**src/rtl/instr_feeder_if.sv**
```systemverilog
// instr_feeder_if: host FIFO port plus cpu instruction/handshake signals.
// master = host/cpu side, slave = the feeder.
interface instr_feeder_if;
    logic        push;
    logic [15:0] push_data;
    logic        full;
    logic        empty;
    logic [15:0] in;
    logic        load;
    logic        s;
    logic        w;
    logic        busy;
    logic [7:0]  issued;
    logic        err;
    modport master (output push, push_data, w, input full, empty, in, load, s, busy, issued, err);
    modport slave (input push, push_data, w, output full, empty, in, load, s, busy, issued, err);
endinterface

```
**src/rtl/instr_feeder.sv**
```systemverilog
// instr_feeder: 8-deep instruction FIFO that feeds a cpu through a load/start/wait handshake.
// Optional watchdog on the wait phase when INSTR_FEEDER_WATCHDOG_EN is defined.
module instr_feeder (
    input logic clk,
    input logic reset,
    instr_feeder_if.slave f
);
    typedef enum logic [2:0] {IDLE, LOAD, START, WAIT_LO, WAIT_HI} state_t;
    state_t state;
    logic [15:0] mem [8];
    logic [2:0] wp, rp;
    logic [3:0] cnt;
    logic push_ok, done, to, pop;
    assign f.full = cnt[3];
    assign f.empty = cnt == 4'd0;
    assign push_ok = f.push && !f.full;
    assign done = state == WAIT_HI && f.w;
    assign pop = done || to;
    always_ff @(posedge clk)
        if (push_ok) mem[wp] <= f.push_data;
    always_ff @(posedge clk or posedge reset)
        if (reset) begin
            wp <= '0;
            rp <= '0;
            cnt <= '0;
        end else begin
            if (push_ok) wp <= wp + 3'd1;
            if (pop) rp <= rp + 3'd1;
            cnt <= cnt + 4'(push_ok) - 4'(pop);
        end
    // Head stays in the FIFO until completion; pushes during flight land behind it.
    always_ff @(posedge clk or posedge reset)
        if (reset) begin
            state <= IDLE;
            f.in <= '0;
            f.load <= 1'b0;
            f.s <= 1'b0;
            f.busy <= 1'b0;
            f.issued <= '0;
        end else begin
            case (state)
                IDLE: if (!f.empty && f.w) begin
                    state <= LOAD;
                    f.load <= 1'b1;
                    f.busy <= 1'b1;
                    f.in <= mem[rp];
                end
                LOAD: begin
                    state <= START;
                    f.load <= 1'b0;
                    f.s <= 1'b1;
                end
                START: begin
                    state <= WAIT_LO;
                    f.s <= 1'b0;
                end
                WAIT_LO: if (!f.w) state <= WAIT_HI;
                WAIT_HI: state <= WAIT_HI;
                default: state <= IDLE;
            endcase
            if (pop) begin
                state <= IDLE;
                f.in <= '0;
                f.busy <= 1'b0;
            end
            if (done) f.issued <= f.issued + 8'd1;
        end
`ifdef INSTR_FEEDER_WATCHDOG_EN
    logic [7:0] wd;
    logic waiting;
    assign waiting = state == WAIT_LO || state == WAIT_HI;
    assign to = waiting && wd == 8'hFF && !done;
    always_ff @(posedge clk or posedge reset)
        if (reset) begin
            wd <= '0;
            f.err <= 1'b0;
        end else begin
            wd <= waiting && !pop ? wd + 8'd1 : 8'd0;
            if (to) f.err <= 1'b1;
        end
`else
    assign to = 1'b0;
    assign f.err = 1'b0;
`endif
endmodule

```
**src/flat_wrapper.sv**
```systemverilog
// flat-port wrapper written by rule: the top's interface ports become plain ports
module instr_feeder_flat 
  (clk, reset, f_push, f_push_data, f_w, f_full, f_empty, f_in, f_load, f_s, f_busy, f_issued, f_err);
  instr_feeder_if f_i ();
  input logic clk;
  input logic reset;
  input wire logic [$bits(f_i.push)-1:0] f_push;
  input wire logic [$bits(f_i.push_data)-1:0] f_push_data;
  input wire logic [$bits(f_i.w)-1:0] f_w;
  output wire logic [$bits(f_i.full)-1:0] f_full;
  output wire logic [$bits(f_i.empty)-1:0] f_empty;
  output wire logic [$bits(f_i.in)-1:0] f_in;
  output wire logic [$bits(f_i.load)-1:0] f_load;
  output wire logic [$bits(f_i.s)-1:0] f_s;
  output wire logic [$bits(f_i.busy)-1:0] f_busy;
  output wire logic [$bits(f_i.issued)-1:0] f_issued;
  output wire logic [$bits(f_i.err)-1:0] f_err;
  assign f_i.push = f_push;
  assign f_i.push_data = f_push_data;
  assign f_i.w = f_w;
  assign f_full = f_i.full;
  assign f_empty = f_i.empty;
  assign f_in = f_i.in;
  assign f_load = f_i.load;
  assign f_s = f_i.s;
  assign f_busy = f_i.busy;
  assign f_issued = f_i.issued;
  assign f_err = f_i.err;
  instr_feeder u_core (.clk(clk), .reset(reset), .f(f_i));
endmodule
```
**config.mk**
```make
export PLATFORM = ihp-sg13g2
export DESIGN_NAME = instr_feeder_flat
export DESIGN_NICKNAME = d
export VERILOG_FILES = /design/src/rtl/instr_feeder_if.sv /design/src/rtl/instr_feeder.sv /design/src/flat_wrapper.sv
export SDC_FILE = /design/constraint.sdc
export NUM_CORES = 1
export LEC_CHECK = 0
export BUFFER_PORTS_ARGS = -buffer_cell sg13g2_buf_2
export CAP_MARGIN = 10
export CELL_PAD_IN_SITES_DETAIL_PLACEMENT = 1
export CELL_PAD_IN_SITES_GLOBAL_PLACEMENT = 1
export CORE_ASPECT_RATIO = 1.25
export CORE_MARGIN = 24
export CORE_UTILIZATION = 47
export DETAILED_ROUTE_END_ITERATION = 8
export PLACE_DENSITY_LB_ADDON = 0.08
export REMOVE_ABC_BUFFERS = 1
export SLEW_MARGIN = 10
export SYNTH_ARGS = -nofsm -noshare
export SYNTH_HDL_FRONTEND = slang
export SYNTH_SLANG_ARGS = --single-unit
```
**constraint.sdc**
```tcl
create_clock -name clk -period 1.11 [get_ports clk]
set_input_delay 0.222 -clock clk [delete_from_list [all_inputs] [get_ports clk]]
set_output_delay 0.222 -clock clk [all_outputs]
set_load 0.02 [all_outputs]
```
== Word level (Yosys, flattened, before mapping) ==
Memory sizes are Yosys's and may differ from the RTL's.
Index checks and enable logic that the tools add are counted.

* Add/subtract/negate cells: 5
* Equal/unequal tests: 7
* Muxes and demuxes: 14
* Reduce and logical (&&, ||, !) cells: 14

{| class="wikitable"
|+ Operator list
! operator !! number
|-
| 16-bit 2-to-1 mux || 3
|-
| 3-bit one-hot mux with 5 select lines || 1
|-
| 3-bit 2-to-1 mux || 3
|-
| 8-bit by 1-bit adder with 8-bit output (second input constant) || 1
|-
| 2-bit nonzero test || 4
|-
| 3-bit by 1-bit adder with 3-bit output (second input constant) || 2
|-
| 3-bit by 2-bit equality test with 1-bit output (second input constant) || 2
|-
| 2-bit AND reduction || 3
|-
| 1-bit 2-to-1 mux || 5
|-
| 4-bit by 1-bit adder with 4-bit output || 1
|-
| 4-bit zero test || 1
|-
| 1-bit one-hot mux with 2 select lines || 2
|-
| 4-bit by 1-bit subtractor with 4-bit output || 1
|-
| 3-bit by 1-bit equality test with 1-bit output (second input constant) || 1
|-
| 3-bit equality test (second input constant) || 1
|-
| 1-bit logical AND || 3
|-
| 3-bit zero test || 1
|-
| 3-bit by 1-bit != test with 1-bit output (second input constant) || 1
|-
| 3-bit by 2-bit != test with 1-bit output (second input constant) || 1
|-
| 1-bit zero test || 2
|-
| 2-bit by 1-bit != test with 1-bit output (second input constant) || 1
|}

* Bits in registers: 40
* RAM bits: 128
* Bits of input ports: 20
* Output and inout bits: 30
* Memories: 1

{| class="wikitable"
|+ Memories
! memory !! words !! width !! read ports !! clocked after Yosys merged registers in !! wr ports !! line !! RTL
|-
| u_core.mem || 8 || 16 || 1 || 0 || 1 || instr_feeder.sv:10 || <nowiki>logic [15:0] mem [8];</nowiki>
|}

== Longest topological paths before layout ==
Gate-level depths: netlist (run 1).

* Depth after elaboration: 6
* Gate-level depth with buffers: 7
* Depth with buffers taken out: 4

== Worst setup path after synthesis (run 1) ==
Ideal clock, no wire load.

* Path kind: reg-to-reg
* From: reg u_core.cnt[3]
* To: reg, netlist name u_core.f.in[7]
* Library setup time: 120 ps
* Arrival: 1066 ps
* Path slack: -76 ps
* Stages on the path, launching flop included: 7
* Path buffers: 2
* Period minus slack after synthesis: 1186 ps
* Cell sequence: dfrbpq_1 > nor4_2 > and2_1 > buf_4 > buf_8 > o21ai_1 > nand2_1

* Word-level cells in the longest chain between the ends: 5

{| class="wikitable"
|+ RTL lines
! item !! line !! RTL
|-
| start, declared || instr_feeder.sv:12 || <nowiki>logic [3:0] cnt;</nowiki>
|-
| start signal, assigned || instr_feeder.sv:29 || <nowiki>cnt <= cnt + 4'(push_ok) - 4'(pop);</nowiki>
|-
| 4-bit zero test || instr_feeder.sv:15 || <nowiki>assign f.empty = cnt == 4'd0;</nowiki>
|-
| via f_empty || flat_wrapper.sv:11 || <nowiki>output wire logic [$bits(f_i.empty)-1:0] f_empty;</nowiki>
|-
| 1-bit zero test || instr_feeder.sv:42 || <nowiki>IDLE: if (!f.empty && f.w) begin</nowiki>
|-
| 1-bit logical AND || instr_feeder.sv:42 ||
|-
| 2-bit nonzero test (no source line) || - ||
|-
| 2-bit AND reduction (no source line) || - ||
|}

The timed path passes the listed nets, and every way through them passes these cells.
A chain may end at the register's enable or synchronous reset.

== Final worst setup path (run 1) ==
* From: reg u_core.cnt[3]
* To: mem u_core.mem[5][8]

* Word-level cells in the longest chain between the ends: 4

{| class="wikitable"
|+ RTL lines
! item !! line !! RTL
|-
| 1-bit zero test || instr_feeder.sv:16 || <nowiki>assign push_ok = f.push && !f.full;</nowiki>
|-
| 1-bit logical AND || instr_feeder.sv:16 ||
|-
| 1-bit 2-to-1 mux || instr_feeder.sv:20 || <nowiki>if (push_ok) mem[wp] <= f.push_data;</nowiki>
|-
| 1-bit 2-to-1 mux (implied by the code) || instr_feeder.sv:20 ||
|-
| end, declared || instr_feeder.sv:10 ||
|}

Every way passes these cells.

==> summary.md, run 1 <==
| Metric | Value |
|---|---|
| Gr ovfl total | `0` |
| Most common cell in the synthesized netlist | `dfrbpq_1` |
| Worst setup SP type | `flop` |
| Via Count | `between 4000 and 5000` |
| Relative slew slack | `88.97%` |
| Clock share of power | `between 20% and 30%` |
| Final ANT Viol Nets | `0` |
| GR Util All Layers | `under 10%` |
| Post-Syn Area per Cell | `approximately 26 um2` |
| Top-area cell type share of the netlist area | `between 50 and 60%` |
| Max Slew Vio Count | `0` |
| CP max FO | `8` |
| Setup repair after global routing missed its margin | `true` |
| Max-fanout violation count | `1` |
| Die area | `between 40000 and 50000 um2` |
| DRC errors left | `0` |
| Final WL | `25430 um` |
| Primary FF master, synth | `dfrbpq_1` |
| Synth Register Bits | `between 150 and 200` |
| PnR worst setup slack | `-0.1302 ns` |
| Crit. End Element | `flop` |
| Register Area | `a little over 8000 um2` |
| Core ar. | `29030 um2` |
| Filler cell count | `between 1500 and 2000` |
| Reg2Reg Depth | `8` |
| Num ports | `50` |
| Hold_ws | `just over 0.1 ns` |
| Worst Hold End | `u_core.mem[7][13]$_DFFE_PP_` |
| Internal | `about 18 mW` |
| Multi-input gate area | `between 4000 and 5000 um2` |
| Post-synth top area cell | `dfrbpq_1` |
| Gate power share | `between 10% and 20%` |
| Die width | `between 200 and 250 um` |
| Post-synth top cells | `168 x dfrbpq_1, 130 x mux2_1, 32 x mux4_1` |
| Worst reg2reg endpoint | `u_core.mem[5][8]$_DFFE_PP_` |
| Synth area leaders | `dfrbpq_1 59%, mux2_1 17%, mux4_1 8.8%` |
| Yosys cell types | `30` |
| Area Growth Syn to Fin | `27.70%` |
| Cell area after synthesis | `about 14000 um2` |
| Final Skew | `0.009768 ns` |
| Initial DRC count | `178` |
| Tcrit/Tclk final | `111.7%` |
| # rows | `50` |
| Seq pwr share | `53.9%` |
| Worst R2R Start | `u_core.cnt[3]$_DFF_PP0_` |
| NetSw | `approximately 4.4 mW` |
| Hold Crit Start | `f_push_data[13]` |
| Max Clock Freq | `806.3 MHz` |
| Initial core utilization | `between 40% and 50%` |
| Max cap viols | `0` |
| CTS tree | `done` |
| Clk sinks | `about 170` |
| Height of the die | `about 240 um` |
| Final nets | `a little over 800` |
| Outcome | `finished, violations left` |
| H-tree levels | `5` |
| Later-pin clock latency in the skew report | `0.38 ns` |
| Vias per cell | `~6` |
| CP required | `about 1.4 ns` |
| Total power | `22.46 mW` |
| Syn Inst Count | `about 530` |
| Max Root-Sink Buffers | `3` |
| Hold Path Stages | `2` |
| Diodes inserted | `0` |
| Reg2Reg Setup Slack | `-0.13 ns` |
| Final HPWL DP | `between 15000 and 20000 um` |
| Gp weighted congestion | `roughly 0.50` |
| Post-layout minimum cycle time | `~1.2 ns` |
| PortBufs | `between 40 and 50` |
| Critical path arrival | `between 1 and 1.5 ns` |
| Sequential-to-total area share from yosys stat | `59.34%` |
| Tap cells | `0` |
| Worst VDD drop | `around 17 mV` |
| Final hold vios | `0` |
| Clock buffer count from CTS | `just under 50` |
| Pwr per Cell Area | `about 1300 nW/um2` |
| Violated checks | `fanout limit, setup timing` |
| Antenna violations before repair | `0` |
| Worst Setup Path Type | `flop to flop` |
| Worst Tran Pin Value | `approximately 0.28 ns` |
| Clk slew on worst S/H paths | `approximately 0.03 ns` |
| Clock root buffer | `buf_8` |
| # hold bufs at CTS | `0` |
| # setup viols final | `between 100 and 150` |
| Wirelength per Cell | `approximately 32 um` |
| Switch share | `19.68%` |
| First-pass GRT wire length | `~40000 um` |
| Drt pass-1 iters | `4` |
| Largest net degree at the start of global routing | `17` |
| Synth Warn # | `1` |
| Leakage | `~780 nW` |
| Hold WC Path Type | `input pin to flop` |
| Vias in the first global route | `5318` |
| Fraction of layout cells with a size suffix above 1 | `between 20% and 30%` |
==> routing by layer <==
metal | vias to the layer above | wire, um | GRT usage, %
Metal4 | 0 | 238 | 0
Metal5 | - | 0 | 0
Metal3 | 42 | 10600 | 10.75
Metal1 | 2473 | - | -
Metal2 | 2198 | 14590 | 18.47
==> power by group through the flow <==
stage / Sequential [mW] / Combinational [mW] / Clock [mW]
floorplan: 12.3 / 2.65 / 0
global placement: 12.1 / 3.93 / 0
detailed placement: 12.2 / 4.03 / 0
CTS: 12.1 / 4.09 / 6.35
global route: 12.3 / 4.40 / 6.62
finish: 12.1 / 4.07 / 6.28
==> per-stage QoR <==
stage / area [um2] / setup TNS (ns) / std cells / utilization (%) / setup slack [ns]
2_1_floorplan: 14090 / -94.88 / 596 / - / -0.7900
3_3_place_gp: 15690 / -17.32 / 724 / 54.05 / -0.1831
3_5_place_dp: 15690 / -20.27 / 724 / 54.05 / -0.2221
4_1_cts: 17420 / -6.208 / 787 / 60.00 / -0.1479
5_1_grt: 17710 / -18.03 / 799 / 61.02 / -0.2323
6_report: 17710 / -5.632 / 799 / 61.02 / -0.1302
==> repair_timing <==
| item | 4_1_cts | 5_1_grt |
|---|---|---|
| pin swaps | 5 | 12 |
| gates resized for setup | 22 | 29 |
| setup buffers | 6 | 15 |
| setup endpoints to repair | 130 | 148 |
| gates cloned | 0 | 0 |
==> kinds of logic (layout without fill, tap and decap cells) <==
logic type	count (synthesis)	after routing	synth area share [%]
buf+inv	67	212	5.429
other cells	2	129	0.1046
flops	168	168	59.34
simple gates	67	67	4.421
compound gates	43	43	3.030
mux	162	162	25.80
xor+xnor	18	18	1.884
==> sequential cells by signal, indices dropped and copies added (netlist names) <==
name / count
u_core.wp: 3
u_core.mem: 128
u_core.f.busy: 1
u_core.cnt: 4
u_core.state: 3
u_core.rp: 3
u_core.f.load: 1
u_core.f.s: 1
u_core.f.in: 16
u_core.f.issued: 8
==> cells in the final DEF, fill, tap and decap left out, drive strengths merged, types with 8 or more instances in the layout <==
| master | n |
|---|---|
| a22oi | 17 |
| buf | 195 |
| dfrbpq | 168 |
| inv | 17 |
| mux2 | 130 |
| mux4 | 32 |
| nand2 | 24 |
| nor2 | 9 |
| nor3 | 8 |
| o21ai | 21 |
| tiehi | 128 |
| xnor2 | 16 |
==> cell type report <==
class	count	area share, %
Tie cell	129	5.285
Clock inverter	8	0.2458
Clock buffer	49	8.491
Multi-Input combinational cell	290	27.94
Timing Repair Buffer	146	11.29
Inverter	9	0.2766
Sequential cell	168	46.47
==> how the worst max path moves through the flow <==
| stage | from | to | slack, ns |
|---|---|---|---|
| 4_1_cts | u_core.cnt[3]$_DFF_PP0_ | f_empty | -0.15 |
| 2_1_floorplan | u_core.cnt[3]$_DFF_PP0_ | u_core.mem[0][0]$_DFFE_PP_ | -0.79 |
| 3_5_place_dp | f_push | u_core.mem[3][6]$_DFFE_PP_ | -0.22 |
| 6_report | u_core.cnt[3]$_DFF_PP0_ | u_core.mem[5][8]$_DFFE_PP_ | -0.13 |
| 5_1_grt | u_core.cnt[3]$_DFF_PP0_ | u_core.mem[5][8]$_DFFE_PP_ | -0.23 |
| 3_3_place_gp | f_push | u_core.mem[4][11]$_DFFE_PP_ | -0.18 |
==> worst max-delay path, stage by stage, from the launching register on <==
cell	delay (ns)
dfrbpq_2	0.20
buf_1	0.09
nor2b_2	0.12
nand2_2	0.10
buf_2	0.11
nor3_2	0.14
buf_8	0.13
buf_16	0.08
mux2_1	0.16
No activity file was read; power rests on OpenSTA's default activity.
==> run 2, diff against run 1 <==
--- a/config.mk
+++ b/config.mk
@@ -11,7 +11,8 @@
 export CELL_PAD_IN_SITES_GLOBAL_PLACEMENT = 1
 export CORE_ASPECT_RATIO = 1.25
 export CORE_MARGIN = 24
-export CORE_UTILIZATION = 47
+export CORE_UTILIZATION = 52
+export CTS_CLUSTER_DIAMETER = 80
 export DETAILED_ROUTE_END_ITERATION = 8
 export PLACE_DENSITY_LB_ADDON = 0.08
 export REMOVE_ABC_BUFFERS = 1
==> constraint.sdc (replaced) <==
create_clock -name clk -period 1.3 [get_ports clk]
set_input_delay 0.26 -clock clk [delete_from_list [all_inputs] [get_ports clk]]
set_output_delay 0.26 -clock clk [all_outputs]
set_load 0.02 [all_outputs]
==> summary.md, run 2 (same netlist as run 1, synthesis figures left out) <==
| Metric | Value |
|---|---|
| Outcome | `finished, violations left` |
| Violated checks | `fanout limit` |
| Final ANT Viol Nets | `0 (unchanged)` |
| Max Clock Freq | `~800 MHz` |
| Total power | `19.12 mW (-15%)` |
| Max cap viols | `0 (unchanged)` |
| Final hold vios | `0 (unchanged)` |
| Reg2Reg Setup Slack | `0.12 ns (+0.25 ns)` |
| Later-pin clock latency in the skew report | `0.37 ns (about the same)` |
| Reg2Reg Depth | `7 (-1)` |
| Largest net degree at the start of global routing | `17 (unchanged)` |
| Final nets | `787 (-3.2%)` |
| Setup TNS | `0 ns (+5.632 ns)` |
| Internal | `15.32 mW (-15%)` |
| Filler cell count | `1391 (-14%)` |
| Gate power share | `17.3% (-0.8 points)` |
| # hold bufs at CTS | `0 (unchanged)` |
| Hold_ws | `0.08904 ns (-0.01456 ns)` |
| Final HPWL DP | `18470 um (-0.29%)` |
| Hold Path Stages | `2 (unchanged)` |
| Gp weighted congestion | `0.4932 (-0.70%)` |
| Antenna violations before repair | `0 (unchanged)` |
| Initial core utilization | `53.51% (+5.7 points)` |
| Tap cells | `0 (unchanged)` |
| Hold Crit Start | `f_w` |
| Clk sinks | `168 (unchanged)` |
| CP max FO | `4 (-4)` |
| DRC errors left | `0 (unchanged)` |
| Max-fanout violation count | `1 (unchanged)` |
| Die width | `194.1 um (-3.8%)` |
| Clock buffer count from CTS | `49 (unchanged)` |
| DP Cell Count | `712 (-1.7%)` |
| Switch share | `19.88% (+0.20 points)` |
| Worst Setup Path Type | `flop to output port` |
| Final core occ | `64.98% (+4.0 points)` |
| Height of the die | `230.6 um (-3.9%)` |
| Max Slew Vio Count | `0 (unchanged)` |
| Final WL | `25360 um (-0.29%)` |
| Hold WC Path Type | `input pin to flop` |
| Relative slew slack | `86.75% (-2.2 points)` |
| Gr ovfl total | `0 (unchanged)` |
| # rows | `47 (-6.0%)` |
| # setup viols final | `0 (-100%)` |
| Post-layout minimum cycle time | `roughly 1.3 ns` |
| Leakage | `625.5 nW (-20%)` |
| Critical path arrival | `1.00 ns (-0.49 ns)` |
| Pwr per Cell Area | `1135 nW/um2 (-10%)` |
| Post-Layout Cell Count | `773 (-3.3%)` |
| Vias in the first global route | `5336 (+0.34%)` |
| Worst reg2reg endpoint | `u_core.mem[2][3]$_DFFE_PP_` |
| Regs by FF count | `u_core.mem (128), u_core.f.in (16), u_core.f.issued (8)` |
| Register Area | `8232 um2 (unchanged)` |
| GR Util All Layers | `7.780% (+0.69 points)` |
| Final Skew | `0.008980 ns (-0.0007881 ns)` |
| Worst VDD drop | `19.08 mV (+15%)` |
| Diodes inserted | `0 (unchanged)` |
| CP required | `1.04 ns (-0.32 ns)` |
| Multi-input gate area | `4873 um2 (-1.5%)` |
| Drt pass-1 iters | `4 (unchanged)` |
| Final instance area | `16840 um2 (-4.9%)` |
| Max Root-Sink Buffers | `3 (unchanged)` |
| Num ports | `50 (unchanged)` |
| Number of flip-flops under the largest register name | `128 (unchanged)` |
| Most common cell after layout, fill and taps aside | `dfrbpq_1` |
| Worst Tran Pin Value | `0.3321 ns (+0.05563 ns)` |
| NetSw | `3.800 mW (-14%)` |
| Top reg by flops | `u_core.mem` |
| Fraction of layout cells with a size suffix above 1 | `18.63% (-3.6 points)` |
| PortBufs | `48 (unchanged)` |
| Post-Place Setup Slack | `-0.06722 ns (+0.1549 ns)` |
| Clock root buffer | `buf_8` |
| Core ar. | `25920 um2 (-11%)` |
| Crit. End Element | `output port` |
| CTS tree | `done` |
| Via Count | `4677 (-0.76%)` |
| Area Growth Syn to Fin | `21.44%` |
| Most frequent cells in the layout | `167 x dfrbpq_1, 130 x mux2_1, 128 x tiehi` |
| Worst Hold End | `u_core.state[2]$_DFFE_PP0P_` |
| Worst R2R Start | `u_core.cnt[3]$_DFF_PP0_` |
| H-tree levels | `5 (unchanged)` |
| Clk slew on worst S/H paths | `0.03 ns (about the same)` |
| Setup repair after global routing missed its margin | `true` |
| Seq pwr share | `54.5% (+0.6 points)` |
| Initial DRC count | `199 (+12%)` |
| Clock share of power | `28.2% (+0.3 points)` |
| First-pass GRT wire length | `39280 um (+0.29%)` |
| Worst setup SP type | `flop` |
| Die area | `44760 um2 (-7.6%)` |
| Vias per cell | `6.050 (+2.6%)` |
| PnR worst setup slack | `0.04337 ns (+0.1736 ns)` |
| Tcrit/Tclk final | `between 90% and 100%` |
| Placed Area | `15230 um2 (-3.0%)` |
| Wirelength per Cell | `32.80 um (+3.1%)` |
[run 2: per-layer routing]
| metal | wire [um] | GRT usage [%] |
|---|---|---|
| Metal5 | 0 | 0 |
| Metal4 | 324 | 0 |
| Metal3 | 10740 | 12.08 |
| Metal2 | 14290 | 19.71 |
[run 2: critical path, stage by stage (launching register included)]
cell	delay, ns
dfrbpq_2	0.19
buf_8	0.08
nor4_2	0.15
buf_2	0.13
buf_8	0.08
[run 2: timing repair]
item | in CTS | in global routing
endpoints found under the setup margin | 1 | 7
resized for setup | 1 | 6
hold endpoints to repair | 0 | 0
cloned | 0 | 0
pin swaps | 1 | 1
setup buffers | 2 | 2
[run 2: power groups by stage]
stage	registers [mW]	clock network (mW)	logic [mW]
3_3_place_gp	10.4	0	3.20
3_5_place_dp	10.5	0	3.29
6_report	10.4	5.40	3.30
2_1_floorplan	10.5	0	2.26
5_1_grt	10.6	5.68	3.56
4_1_cts	10.4	5.45	3.33
[run 2: layout make-up]
cell class | instances | share of cell area [%]
Sequential cell | 168 | 48.87
Multi-Input combinational cell | 290 | 28.93
Clock buffer | 49 | 8.929
Timing Repair Buffer | 120 | 7.163
Tie cell | 129 | 5.558
Inverter | 9 | 0.2908
Clock inverter | 8 | 0.2585
[run 2: how the worst max path moves through the flow]
stage	startpoint	to	cells past startpoint
finish	u_core.cnt[3]$_DFF_PP0_	f_empty	4
global route	u_core.cnt[3]$_DFF_PP0_	f_empty	4
CTS	u_core.cnt[3]$_DFF_PP0_	f_empty	4
detailed placement	f_push	u_core.mem[3][5]$_DFFE_PP_	7
global placement	f_push	u_core.mem[5][10]$_DFFE_PP_	7
floorplan	u_core.cnt[3]$_DFF_PP0_	u_core.mem[0][0]$_DFFE_PP_	3
